`src/rtl/mem_arbiter_if.sv`:
```
// mem_arbiter_if: bus bundle between two requesting masters, the arbiter
// and a single-port word memory.
//   m0_*/m1_*  : per-master request (req/we/addr/wdata/wsize) and the
//                grant / read-valid pulses returned to it
//   m_rdata    : shared read data returned to both masters
//   mem_*      : memory-side address, strobes, write data/size and read data
// Modports: slave = arbiter side, master = masters + memory side.
interface mem_arbiter_if #(
    parameter int unsigned ADDR_W = 14,
    parameter int unsigned DATA_W = 32
);
    logic              m0_req;
    logic              m0_we;
    logic [ADDR_W-1:0] m0_addr;
    logic [DATA_W-1:0] m0_wdata;
    logic [1:0]        m0_wsize;
    logic              m0_gnt;
    logic              m0_rvalid;

    logic              m1_req;
    logic              m1_we;
    logic [ADDR_W-1:0] m1_addr;
    logic [DATA_W-1:0] m1_wdata;
    logic [1:0]        m1_wsize;
    logic              m1_gnt;
    logic              m1_rvalid;

    logic [DATA_W-1:0] m_rdata;

    logic [ADDR_W-1:0] mem_addr;
    logic              mem_rstrb;
    logic              mem_wstrb;
    logic [DATA_W-1:0] mem_wdata;
    logic [1:0]        mem_wsize;
    logic [DATA_W-1:0] mem_rdata;

    modport slave (
        input  m0_req, m0_we, m0_addr, m0_wdata, m0_wsize,
        input  m1_req, m1_we, m1_addr, m1_wdata, m1_wsize,
        input  mem_rdata,
        output m0_gnt, m0_rvalid, m1_gnt, m1_rvalid, m_rdata,
        output mem_addr, mem_rstrb, mem_wstrb, mem_wdata, mem_wsize
    );

    modport master (
        output m0_req, m0_we, m0_addr, m0_wdata, m0_wsize,
        output m1_req, m1_we, m1_addr, m1_wdata, m1_wsize,
        output mem_rdata,
        input  m0_gnt, m0_rvalid, m1_gnt, m1_rvalid, m_rdata,
        input  mem_addr, mem_rstrb, mem_wstrb, mem_wdata, mem_wsize
    );
endinterface

```
`src/rtl/mem_arbiter.sv`:
```
// mem_arbiter: two-master arbiter in front of a single-port word memory.
// Accepts one request at a time, strobes the memory for exactly one cycle and
// returns read data with a one-cycle valid pulse. Ties resolve round-robin,
// or always to master 0 when FIXED_PRIO=1.
//   clk    : divided system clock, rising edge
//   resetn : asynchronous active-low reset
//   bus    : mem_arbiter_if.slave (master requests, grants, memory port)
module mem_arbiter #(
    parameter int unsigned ADDR_W     = 14,
    parameter int unsigned DATA_W     = 32,
    parameter bit          FIXED_PRIO = 1'b0
) (
    input  logic          clk,
    input  logic          resetn,
    mem_arbiter_if.slave  bus
);

    typedef enum logic [1:0] {
        IDLE  = 2'd0,
        ISSUE = 2'd1,
        RESP  = 2'd2
    } state_t;

    state_t            state;
    logic              win_q;
    logic              we_q;
    logic              last_winner;
    logic [ADDR_W-1:0] addr_q;
    logic [DATA_W-1:0] wdata_q;
    logic [1:0]        wsize_q;
    logic              gnt0_q;
    logic              gnt1_q;
    logic              rvalid0_q;
    logic              rvalid1_q;
    logic              rstrb_q;
    logic              wstrb_q;

    logic              win_c;
    logic              we_c;
    logic [ADDR_W-1:0] addr_c;
    logic [DATA_W-1:0] wdata_c;
    logic [1:0]        wsize_c;

    // Winner selection and request-field mux (only consumed in IDLE)
    always_comb begin
        win_c = 1'b0;
        if (bus.m0_req && bus.m1_req) begin
            win_c = FIXED_PRIO ? 1'b0 : ~last_winner;
        end else begin
            win_c = bus.m1_req;
        end
        we_c    = win_c ? bus.m1_we    : bus.m0_we;
        addr_c  = win_c ? bus.m1_addr  : bus.m0_addr;
        wdata_c = win_c ? bus.m1_wdata : bus.m0_wdata;
        wsize_c = win_c ? bus.m1_wsize : bus.m0_wsize;
    end

    // FSM with registered pulses; strobes are high only during ISSUE
    always_ff @(posedge clk or negedge resetn) begin
        if (!resetn) begin
            state       <= IDLE;
            win_q       <= 1'b0;
            we_q        <= 1'b0;
            last_winner <= 1'b1;
            addr_q      <= '0;
            wdata_q     <= '0;
            wsize_q     <= 2'b00;
            gnt0_q      <= 1'b0;
            gnt1_q      <= 1'b0;
            rvalid0_q   <= 1'b0;
            rvalid1_q   <= 1'b0;
            rstrb_q     <= 1'b0;
            wstrb_q     <= 1'b0;
        end else begin
            gnt0_q    <= 1'b0;
            gnt1_q    <= 1'b0;
            rvalid0_q <= 1'b0;
            rvalid1_q <= 1'b0;
            rstrb_q   <= 1'b0;
            wstrb_q   <= 1'b0;
            case (state)
                IDLE: begin
                    if (bus.m0_req || bus.m1_req) begin
                        state       <= ISSUE;
                        win_q       <= win_c;
                        last_winner <= win_c;
                        we_q        <= we_c;
                        addr_q      <= addr_c;
                        wdata_q     <= wdata_c;
                        wsize_q     <= wsize_c;
                        gnt0_q      <= ~win_c;
                        gnt1_q      <= win_c;
                        rstrb_q     <= ~we_c;
                        wstrb_q     <= we_c;
                    end
                end
                ISSUE: begin
                    if (we_q) begin
                        state <= IDLE;
                    end else begin
                        // memory registers read data at this edge
                        state     <= RESP;
                        rvalid0_q <= ~win_q;
                        rvalid1_q <= win_q;
                    end
                end
                RESP: begin
                    state <= IDLE;
                end
                default: begin
                    state <= IDLE;
                end
            endcase
        end
    end

    assign bus.m0_gnt    = gnt0_q;
    assign bus.m1_gnt    = gnt1_q;
    assign bus.m0_rvalid = rvalid0_q;
    assign bus.m1_rvalid = rvalid1_q;
    assign bus.m_rdata   = bus.mem_rdata;
    assign bus.mem_addr  = addr_q;
    assign bus.mem_wdata = wdata_q;
    assign bus.mem_wsize = wsize_q;
    assign bus.mem_rstrb = rstrb_q;
    assign bus.mem_wstrb = wstrb_q;

endmodule

```
`src/flat_wrapper.sv`:
```
// flat-port wrapper written by rule: the top's interface ports become plain ports
module mem_arbiter_flat 
#(
    parameter int unsigned ADDR_W     = 14,
    parameter int unsigned DATA_W     = 32,
    parameter bit          FIXED_PRIO = 1'b0
)
  (clk, resetn, bus_m0_req, bus_m0_we, bus_m0_addr, bus_m0_wdata, bus_m0_wsize, bus_m1_req, bus_m1_we, bus_m1_addr, bus_m1_wdata, bus_m1_wsize, bus_mem_rdata, bus_m0_gnt, bus_m0_rvalid, bus_m1_gnt, bus_m1_rvalid, bus_m_rdata, bus_mem_addr, bus_mem_rstrb, bus_mem_wstrb, bus_mem_wdata, bus_mem_wsize);
  mem_arbiter_if #(.ADDR_W(ADDR_W), .DATA_W(DATA_W)) bus_i ();
  input  logic clk;
  input  logic resetn;
  input wire logic [$bits(bus_i.m0_req)-1:0] bus_m0_req;
  input wire logic [$bits(bus_i.m0_we)-1:0] bus_m0_we;
  input wire logic [$bits(bus_i.m0_addr)-1:0] bus_m0_addr;
  input wire logic [$bits(bus_i.m0_wdata)-1:0] bus_m0_wdata;
  input wire logic [$bits(bus_i.m0_wsize)-1:0] bus_m0_wsize;
  input wire logic [$bits(bus_i.m1_req)-1:0] bus_m1_req;
  input wire logic [$bits(bus_i.m1_we)-1:0] bus_m1_we;
  input wire logic [$bits(bus_i.m1_addr)-1:0] bus_m1_addr;
  input wire logic [$bits(bus_i.m1_wdata)-1:0] bus_m1_wdata;
  input wire logic [$bits(bus_i.m1_wsize)-1:0] bus_m1_wsize;
  input wire logic [$bits(bus_i.mem_rdata)-1:0] bus_mem_rdata;
  output wire logic [$bits(bus_i.m0_gnt)-1:0] bus_m0_gnt;
  output wire logic [$bits(bus_i.m0_rvalid)-1:0] bus_m0_rvalid;
  output wire logic [$bits(bus_i.m1_gnt)-1:0] bus_m1_gnt;
  output wire logic [$bits(bus_i.m1_rvalid)-1:0] bus_m1_rvalid;
  output wire logic [$bits(bus_i.m_rdata)-1:0] bus_m_rdata;
  output wire logic [$bits(bus_i.mem_addr)-1:0] bus_mem_addr;
  output wire logic [$bits(bus_i.mem_rstrb)-1:0] bus_mem_rstrb;
  output wire logic [$bits(bus_i.mem_wstrb)-1:0] bus_mem_wstrb;
  output wire logic [$bits(bus_i.mem_wdata)-1:0] bus_mem_wdata;
  output wire logic [$bits(bus_i.mem_wsize)-1:0] bus_mem_wsize;
  assign bus_i.m0_req = bus_m0_req;
  assign bus_i.m0_we = bus_m0_we;
  assign bus_i.m0_addr = bus_m0_addr;
  assign bus_i.m0_wdata = bus_m0_wdata;
  assign bus_i.m0_wsize = bus_m0_wsize;
  assign bus_i.m1_req = bus_m1_req;
  assign bus_i.m1_we = bus_m1_we;
  assign bus_i.m1_addr = bus_m1_addr;
  assign bus_i.m1_wdata = bus_m1_wdata;
  assign bus_i.m1_wsize = bus_m1_wsize;
  assign bus_i.mem_rdata = bus_mem_rdata;
  assign bus_m0_gnt = bus_i.m0_gnt;
  assign bus_m0_rvalid = bus_i.m0_rvalid;
  assign bus_m1_gnt = bus_i.m1_gnt;
  assign bus_m1_rvalid = bus_i.m1_rvalid;
  assign bus_m_rdata = bus_i.m_rdata;
  assign bus_mem_addr = bus_i.mem_addr;
  assign bus_mem_rstrb = bus_i.mem_rstrb;
  assign bus_mem_wstrb = bus_i.mem_wstrb;
  assign bus_mem_wdata = bus_i.mem_wdata;
  assign bus_mem_wsize = bus_i.mem_wsize;
  mem_arbiter #(.ADDR_W(ADDR_W), .DATA_W(DATA_W), .FIXED_PRIO(FIXED_PRIO)) u_core (.clk(clk), .resetn(resetn), .bus(bus_i));
endmodule
```
`config.mk`:
```
export PLATFORM = asap7
export DESIGN_NAME = mem_arbiter_flat
export DESIGN_NICKNAME = d
export VERILOG_FILES = /design/src/rtl/mem_arbiter_if.sv /design/src/rtl/mem_arbiter.sv /design/src/flat_wrapper.sv
export SDC_FILE = /design/constraint.sdc
export NUM_CORES = 1
export LEC_CHECK = 0
export ABC_AREA = 1
export BUFFER_PORTS_ARGS = -buffer_cell BUFx2_ASAP7_75t_R
export CAP_MARGIN = 10
export CORE_MARGIN = 1
export CORE_UTILIZATION = 40
export CORNER = WC
export CTS_BUF_LIST = BUFx4_ASAP7_75t_R BUFx8_ASAP7_75t_R
export DETAILED_ROUTE_END_ITERATION = 16
export PLACE_DENSITY = 0.8
export SYNTH_ARGS = -nofsm -noshare
export SYNTH_HDL_FRONTEND = slang
export SYNTH_SLANG_ARGS = --single-unit
```
`constraint.sdc`:
```
# times in ps, capacitances in fF
create_clock -name clk -period 405 [get_ports clk]
set_clock_uncertainty 10 [all_clocks]
set_input_delay 60.75 -clock clk [delete_from_list [all_inputs] [get_ports clk]]
set_output_delay 60.75 -clock clk [all_outputs]
set_load 2 [all_outputs]
```
==> results of run 1 <==
==> what timing repair did <==
item,in CTS,in global routing
hold buffers,62,0
endpoints found under the hold margin,45,0
resized for setup,0,5
endpoints found under the setup margin,0,30
==> cell type report <==
cell class                 count  area [µm²]  area share
sequential                    59        22.4       0.302
tie                           59        2.58      0.0348
inverter                      99        4.39      0.0592
timing repair buffer         230        17.2       0.232
multi-input combinational    230        23.4       0.315
clock inverter                 4       0.277     0.00374
clock buffer                  12        1.44      0.0195
tap                           86        2.51      0.0338
==> metal layers <==
layer	wire (µm)	up-vias
M1	-	1712
M2	427	2224
M3	575	280
M4	131	144
M5	86	6
M6	1	0
M7	0	-
==> logic make-up (layout without fill, tap and decap cells) <==
family	after synthesis	after routing	share of synthesized area
buffers and inverters	154	345	0.168
AND/OR/NAND/NOR	128	128	0.209
AO/OA/AOI/OAI	102	102	0.216
flip-flops	59	59	0.406
other	1	59	0.000794
==> cell usage after synthesis <==
| master | number | area (µm²) |
|---|---|---|
| NOR2x2_ASAP7_75t_R | 2 | 0.292 |
| NAND2x1_ASAP7_75t_R | 52 | 4.55 |
| BUFx2_ASAP7_75t_R | 41 | 2.99 |
| OA21x2_ASAP7_75t_R | 1 | 0.102 |
| AND3x1_ASAP7_75t_R | 1 | 0.0875 |
| NAND2x2_ASAP7_75t_R | 2 | 0.292 |
| INVx2_ASAP7_75t_R | 2 | 0.117 |
| NOR2x1_ASAP7_75t_R | 67 | 5.86 |
| AOI21x1_ASAP7_75t_R | 20 | 2.33 |
| BUFx12f_ASAP7_75t_R | 1 | 0.262 |
| BUFx3_ASAP7_75t_R | 3 | 0.262 |
| AND2x2_ASAP7_75t_R | 3 | 0.262 |
| OAI21x1_ASAP7_75t_R | 81 | 9.45 |
| TIEHIx1_ASAP7_75t_R | 1 | 0.0437 |
| INVx1_ASAP7_75t_R | 97 | 4.24 |
| BUFx6f_ASAP7_75t_R | 8 | 1.17 |
| AND2x4_ASAP7_75t_R | 1 | 0.146 |
| DFFASRHQNx1_ASAP7_75t_R | 59 | 22.4 |
| BUFx4f_ASAP7_75t_R | 2 | 0.233 |
==> worst max-delay path by stage <==
stage                                                 endpoint  slack (ps)                           start
after detailed placement   u_core.bus.mem_wsize[1]$_DFFE_PN0P_          36                      bus_m0_req
after CTS                  u_core.bus.mem_wdata[2]$_DFFE_PN0P_          10  u_core.last_winner$_DFFE_PN1P_
final                     u_core.bus.mem_wdata[13]$_DFFE_PN0P_          18  u_core.last_winner$_DFFE_PN1P_
after floorplan            u_core.bus.mem_addr[10]$_DFFE_PN0P_          60  u_core.last_winner$_DFFE_PN1P_
after global routing      u_core.bus.mem_wdata[14]$_DFFE_PN0P_           3  u_core.last_winner$_DFFE_PN1P_
after global placement             u_core.bus.m1_gnt$_DFF_PN0_          40                      bus_m1_req
==> critical path, cell delays in order, from the launching register on <==
cell	delay [ps]
DFFASRHQNx1_ASAP7_75t_R	108
INVx1_ASAP7_75t_R	40
AOI21x1_ASAP7_75t_R	41
BUFx4f_ASAP7_75t_R	66
OAI21x1_ASAP7_75t_R	28
OAI21x1_ASAP7_75t_R	24
BUFx2_ASAP7_75t_R	30
==> registers in the layout, summed over array words and instances, names as in the netlist, 2 cells and up <==
signal / cells
u_core.state: 2
u_core.bus.mem_wdata: 32
u_core.bus.mem_wsize: 2
u_core.bus.mem_addr: 14
==> through the flow <==
step                      cell area [µm²]   util  cells
after floorplan                      57.6      -    502
final                                74.2  0.548    779
after global routing                 74.2  0.548    779
after CTS                            74.1  0.547    779
after global placement               67.9  0.501    701
after detailed placement             67.9  0.501    701
==> power by group <==
part | internal (mW) | total, mW | switching, mW | leakage (nW)
sequential | 0.229 | 0.250 | 0.0213 | 137
combinational | 0.204 | 0.488 | 0.284 | 509
clock | 0.0534 | 0.102 | 0.0490 | 28.6
==> summary.txt, run 1 <==
Status
  • Run status: finished clean

Routing
  • Via count of the routed design: approximately 4400
  • Wire length reported by the detailed router: 1220 µm
  • Initial DRC count: between 60 and 70
  • DRT antenna net count: 0
  • Mean number of vias per cell: between 5 and 6
  • Mean routed wirelength per cell: 1.57 µm
  • Remaining routing DRC violations: 0
  • Router iterations before antenna repair: 4

Worst setup path
  • Type of the setup path with the least slack: flip-flop to flip-flop
  • Maximum net fanout on the critical path: 20
  • Reg-to-reg critical path startpoint: u_core.last_winner$_DFFE_PN1P_
  • Flop-to-flop setup slack: around 18 ps
  • Worst Setup End Kind: flip-flop
  • Worst path required time: between 400 and 500 ps
  • Data arrival time at the worst-slack endpoint: 436 ps
  • FF-to-FF path depth: 6
  • RR Endpoint: u_core.bus.mem_wdata[13]$_DFFE_PN0P_
  • Kind of start point of the critical path: flip-flop

CTS
  • Cell chosen for the clock root: BUFx4_ASAP7_75t_R
  • CTS buffer count: 9
  • Number of clock sinks seen by CTS: between 50 and 60
  • Number of H-tree branching levels: 3
  • Buffers from clock root to sink, at most: 2
  • CTS tree: done
  • Insertion delay of the later-clocked pin in the worst-skew pair: between 80 and 90 ps
  • Post CTS Setup Buffer Count: 0
  • Register clock-pin slew on the reported worst setup and hold paths: 31 ps

Timing
  • Total setup violations reported at the end of the flow: 0
  • Final Slew Violations: 0
  • Peak clock frequency supported by timing: ~2.6 GHz
  • Setup Total Neg Slack: 0 ps
  • Transition time at the pin with the least slew margin: approximately 160 ps
  • Final worst slack: about 18 ps
  • Setup repair after global routing missed its margin: false
  • Share of the clock period used by the worst path after layout: 0.955
  • Final min period: about 390 ps
  • Hold Violations, Final: 0
  • Max_slew headroom: 0.515
  • Final hold slack: 13.2 ps

Global route
  • First-pass GRT wire length: between 1500 and 2000 µm
  • M2 track demand over resource in global routing: 0.163
  • Gr ovfl total: 0
  • Global-route usage over all layers: 0.0803
  • Most used routing layer: M2
  • M3 Use GR: 0.158
  • Pin count of the biggest net entering global routing: 38
  • M4 track utilization from global routing: 0.0318
  • Number of global-route vias before repair: approximately 4400

Floorplan
  • Die Footprint: 189 µm²
  • Initial core utilization: 0.407
  • Standard-cell rows: 43
  • Top Ports: 220
  • Chip height: 13.7 µm
  • Die Width: between 10 and 15 µm
  • Floorplan core area: roughly 140 µm²

Logic synthesis
  • Total of warnings raised by yosys: 1
  • Mapped Avg Cell Area: around 0.12 µm²
  • Register area share after synthesis: 0.406
  • Mapped cell area: ~55 µm²
  • Number of synthesized register bits: a little under 60
  • Post-synthesis cell count: approximately 440
  • Number of distinct library cells after synthesis: 19

Placed design
  • Final estimated routing congestion in global placement: roughly 0.55
  • Post-DP HPWL: between 900 and 1000 µm
  • Number of port buffers: 155
  • Setup WS pre-CTS: roughly 36 ps

Pwr
  • PwrDens: ~11000 nW/µm²
  • Max rail drop VDD: 3.57 mV
  • Final total power: approximately 0.84 mW
  • Standby leakage power: ~670 nW

Final layout
  • Share of post-route cells with drive strength above 1: 0.371
  • Area Growth Syn to Fin: 34.7%
  • Layout Nets: 822
  • Filler Cell Count: around 670
  • Commonest cells after routing, fill and taps aside: 218 x BUFx2_ASAP7_75t_R, 97 x INVx1_ASAP7_75t_R, 81 x OAI21x1_ASAP7_75t_R
  • Most frequent standard cell in the layout excluding fill and tap cells: BUFx2_ASAP7_75t_R
  • Diode count: 0

Flow run
  • Max-cap violation count: 0

Min path
  • Cells on Worst Hold Path: 5
  • Min-Delay Path Class: primary input to flip-flop
  • Hold Path Sink: u_core.bus.mem_addr[7]$_DFFE_PN0P_
  • Launch instance of the worst min-delay path: bus_m0_addr[7]
No activity file was read; power rests on OpenSTA's default activity.
==> inputs of run 2 (changes only) <==
Settings changed: ABC_AREA 1 to default, PLACE_DENSITY 0.8 to 0.86.
==> run 2 against run 1 <==
  * Count of clock-buffer cells in the layout unchanged
  * Critical path type unchanged
  * Highest routed layer unchanged
  * First-iteration DRC count increased by 19%
  * Power decreased by 14%
  * Maximum frequency decreased by 1.5%
  * Die area decreased by 24%
  * Routed wire length decreased by 9.1%
  * Synthesized area decreased by 27%
==> summary.txt, run 2 <==
Status
  • Run status: finished clean

Final layout
  • Commonest cells after routing, fill and taps aside: 249 x BUFx2_ASAP7_75t_R, 60 x INVx1_ASAP7_75t_R, 59 x DFFASRHQNx1_ASAP7_75t_R, 59 x TIEHIx1_ASAP7_75t_R, 48 x AO222x2_ASAP7_75t_R
  • Share of post-route cells with drive strength above 1: 0.637 (+0.266)
  • Layout Nets: 641 (-22%)
  • Area Growth Syn to Fin: 50.1%
  • Filler Cell Count: 449 (-33%)
  • Most frequent standard cell in the layout excluding fill and tap cells: BUFx2_ASAP7_75t_R
  • Flip-flop count of the largest register after layout: 32 (unchanged)
  • Diode count: 0 (unchanged)

Routing
  • Mean number of vias per cell: 6.12 (+9.3%)
  • M4 wire length: 126 µm (-3.8%)
  • Remaining routing DRC violations: 0 (unchanged)
  • Wire length reported by the detailed router: 1110 µm (-9.1%)
  • Initial DRC count: 74 (+19%)
  • Router iterations before antenna repair: 3 (-1)
  • Via count of the routed design: 3576 (-18%)
  • Top routing layer in use: M6
  • DRT antenna net count: 0 (unchanged)
  • M3 layer wire length in the routed design: 523 µm (-9.0%)
  • Mean routed wirelength per cell: 1.90 µm (+21%)
  • Wire length on M2: 338 µm (-21%)

CTS
  • Number of H-tree branching levels: 3 (unchanged)
  • Register clock-pin slew on the reported worst setup and hold paths: 30 ps (about the same)
  • Number of clock sinks seen by CTS: 59 (unchanged)
  • CTS tree: done
  • Post CTS Setup Buffer Count: 0 (unchanged)
  • Cts hold-fix bufs: 71 (+15%)
  • Buffers from clock root to sink, at most: 2 (unchanged)
  • Insertion delay of the later-clocked pin in the worst-skew pair: 87 ps (-2 ps)
  • Cell chosen for the clock root: BUFx4_ASAP7_75t_R
  • CTS buffer count: 9 (unchanged)
  • CTS resizes: 0 (unchanged)

Worst setup path
  • Kind of start point of the critical path: flip-flop
  • Data arrival time at the worst-slack endpoint: 466 ps (+30 ps)
  • Worst path required time: 478 ps (+24 ps)
  • Worst Setup End Kind: flip-flop
  • RR Endpoint: u_core.bus.mem_wdata[10]$_DFFE_PN0P_
  • Maximum net fanout on the critical path: 49 (+150%)
  • FF-to-FF path depth: 5 (-1)
  • Type of the setup path with the least slack: flip-flop to flip-flop
  • Reg-to-reg critical path startpoint: u_core.state[0]$_DFFE_PN0P_
  • Flop-to-flop setup slack: 12 ps (-6 ps)

Timing
  • Transition time at the pin with the least slew margin: 136 ps (-19.4 ps)
  • Peak clock frequency supported by timing: 2.55 GHz (-1.5%)
  • Max_slew headroom: 0.576 (+0.0605)
  • Share of the clock period used by the worst path after layout: 0.969 (+0.0143)
  • Final min period: 393 ps (+5.79 ps)
  • Setup repair after global routing missed its margin: false
  • Hold Violations, Final: 0 (unchanged)
  • Setup Total Neg Slack: 0 ps (unchanged)
  • Final Slew Violations: 0 (unchanged)
  • Total setup violations reported at the end of the flow: 0 (unchanged)

Logic synthesis
  • List of most frequent post-synthesis cells: 60 x INVx1_ASAP7_75t_R, 59 x DFFASRHQNx1_ASAP7_75t_R, 48 x AO222x2_ASAP7_75t_R
  • Most used DFF post-synth: DFFASRHQNx1_ASAP7_75t_R
  • Library cell with the highest instance count after synthesis: INVx1_ASAP7_75t_R
  • Register area share after synthesis: 0.559 (+0.153)
  • Ys async rst share: 1.00 (unchanged)
  • Synth top area cells: DFFASRHQNx1_ASAP7_75t_R 56%, AO222x2_ASAP7_75t_R 21%, BUFx2_ASAP7_75t_R 7.5%
  • Total of warnings raised by yosys: 1 (unchanged)
  • Yosys top cell area share: 0.559 (+0.153)
  • Mapped cell area: 40.0 µm² (-27%)
  • Number of synthesized register bits: 59 (unchanged)
  • Mapped Avg Cell Area: 0.172 µm² (+39%)
  • Library cell occupying the most area in the post-synthesis netlist: DFFASRHQNx1_ASAP7_75t_R
  • Number of distinct library cells after synthesis: 15 (-4)
  • Post-synthesis cell count: 232 (-48%)

Min path
  • Min-Delay Path Class: primary input to flip-flop
  • Hold Path Sink: u_core.bus.mem_wdata[26]$_DFFE_PN0P_
  • Launch instance of the worst min-delay path: bus_m1_wdata[26]
  • Cells on Worst Hold Path: 2 (-3)

Floorplan
  • Top Ports: 220 (unchanged)
  • Floorplan core area: 96.6 µm² (-29%)
  • Die Footprint: 144 µm² (-24%)
  • Initial core utilization: 0.414 (+0.00771)
  • Die Width: 12 µm (-13%)
  • Standard-cell rows: 36 (-16%)
  • Chip height: 12 µm (-13%)

Placed design
  • Post-DP HPWL: 742 µm (-19%)
  • Number of port buffers: 155 (unchanged)
  • Final estimated routing congestion in global placement: 0.531 (-4.0%)

Pwr
  • Final total power: 0.722 mW (-14%)
  • Standby leakage power: 547 nW (-19%)
  • PwrDens: 12000 nW/µm² (+6.0%)
  • Max rail drop VDD: 4.28 mV (+20%)

Flow run
  • Max-cap violation count: 0 (unchanged)

Global route
  • Pin count of the biggest net entering global routing: 52 (+37%)
  • First-pass GRT wire length: 1660 µm (-16%)
  • Gr ovfl total: 0 (unchanged)
  • Number of global-route vias before repair: 3532 (-20%)
  • Global-route usage over all layers: 0.0888 (+0.00848)
[run 2: changes by cell type after synthesis, moves of 3 or more]
cell / previous run / this run
AO21x1_ASAP7_75t_R: 0 / 4
AO222x2_ASAP7_75t_R: 0 / 48
AOI21x1_ASAP7_75t_R: 20 / 1
BUFx12f_ASAP7_75t_R: 1 / 7
BUFx3_ASAP7_75t_R: 3 / 0
BUFx6f_ASAP7_75t_R: 8 / 1
INVx1_ASAP7_75t_R: 97 / 60
NAND2x1_ASAP7_75t_R: 52 / 0
NOR2x1_ASAP7_75t_R: 67 / 0
OA211x2_ASAP7_75t_R: 0 / 3
OAI21x1_ASAP7_75t_R: 81 / 1
[run 2: where the power goes]
| part | switching, mW | leakage (nW) | internal [mW] | total [mW] |
|---|---|---|---|---|
| logic | 0.174 | 386 | 0.202 | 0.376 |
| registers | 0.0218 | 136 | 0.227 | 0.249 |
| clock network | 0.0489 | 26.0 | 0.0478 | 0.0967 |
| total | 0.245 | 547 | 0.476 | 0.722 |
[run 2: layer usage]
metal  vias up  GRT usage
M1        1287          -
M2        1811      0.176
M3         314      0.171
M4         144     0.0312
M5          20     0.0595
M6           0    0.00473
M7           -          0
[run 2: logic make-up after synthesis]
| kind of cell | synth area share |
|---|---|
| AO/OA/AOI/OAI | 0.238 |
| other | 0.00109 |
| buffers and inverters | 0.190 |
| AND/OR/NAND/NOR | 0.0124 |
| flip-flops | 0.559 |
[run 2: worst max-delay path, stage by stage (launching register included)]
cell and delay [ps]:
DFFASRHQNx1_ASAP7_75t_R 102, AND2x4_ASAP7_75t_R 41, OA211x2_ASAP7_75t_R 54, BUFx6f_ASAP7_75t_R 50, AO222x2_ASAP7_75t_R 81, BUFx2_ASAP7_75t_R 31
[run 2: how the worst max path moves through the flow]
stage,cells past startpoint,to,from
after floorplan,5,u_core.bus.mem_addr[10]$_DFFE_PN0P_,u_core.state[1]$_DFFE_PN0P_
after global placement,4,u_core.bus.mem_wdata[25]$_DFFE_PN0P_,u_core.state[1]$_DFFE_PN0P_
after CTS,5,u_core.bus.mem_addr[0]$_DFFE_PN0P_,u_core.state[1]$_DFFE_PN0P_
final,5,u_core.bus.mem_wdata[10]$_DFFE_PN0P_,u_core.state[0]$_DFFE_PN0P_
after global routing,5,u_core.bus.mem_wdata[18]$_DFFE_PN0P_,u_core.state[1]$_DFFE_PN0P_
after detailed placement,4,u_core.bus.mem_wdata[27]$_DFFE_PN0P_,u_core.state[1]$_DFFE_PN0P_
[run 2: area by class of cell]
type                            instances  area (µm²)  area share
Sequential cell                        59        22.4       0.372
Timing Repair Buffer                  255        18.8       0.313
Multi-Input combinational cell         63        10.0       0.167
Inverter                               60        2.62      0.0437
Tie cell                               59        2.58      0.0430
Tap cell                               72        2.10      0.0350
Clock buffer                           12        1.30      0.0216
Clock inverter                          4       0.306     0.00510
[run 2: through the flow]
| stage | area [µm²] | worst slack, ps | hold WS [ps] | instances | utilization |
|---|---|---|---|---|---|
| global route | 60.1 | 7.42 | -0.172 | 584 | 0.622 |
| CTS | 58.4 | 28.9 | 0.199 | 561 | 0.605 |
| finish | 60.1 | 12.5 | 4.99 | 584 | 0.622 |
| detailed placement | 51.6 | 56.9 | 58.0 | 474 | 0.534 |
| global placement | 51.6 | 60.4 | 57.4 | 474 | 0.534 |
| floorplan | 42.5 | 66.8 | 7.91 | 290 | - |
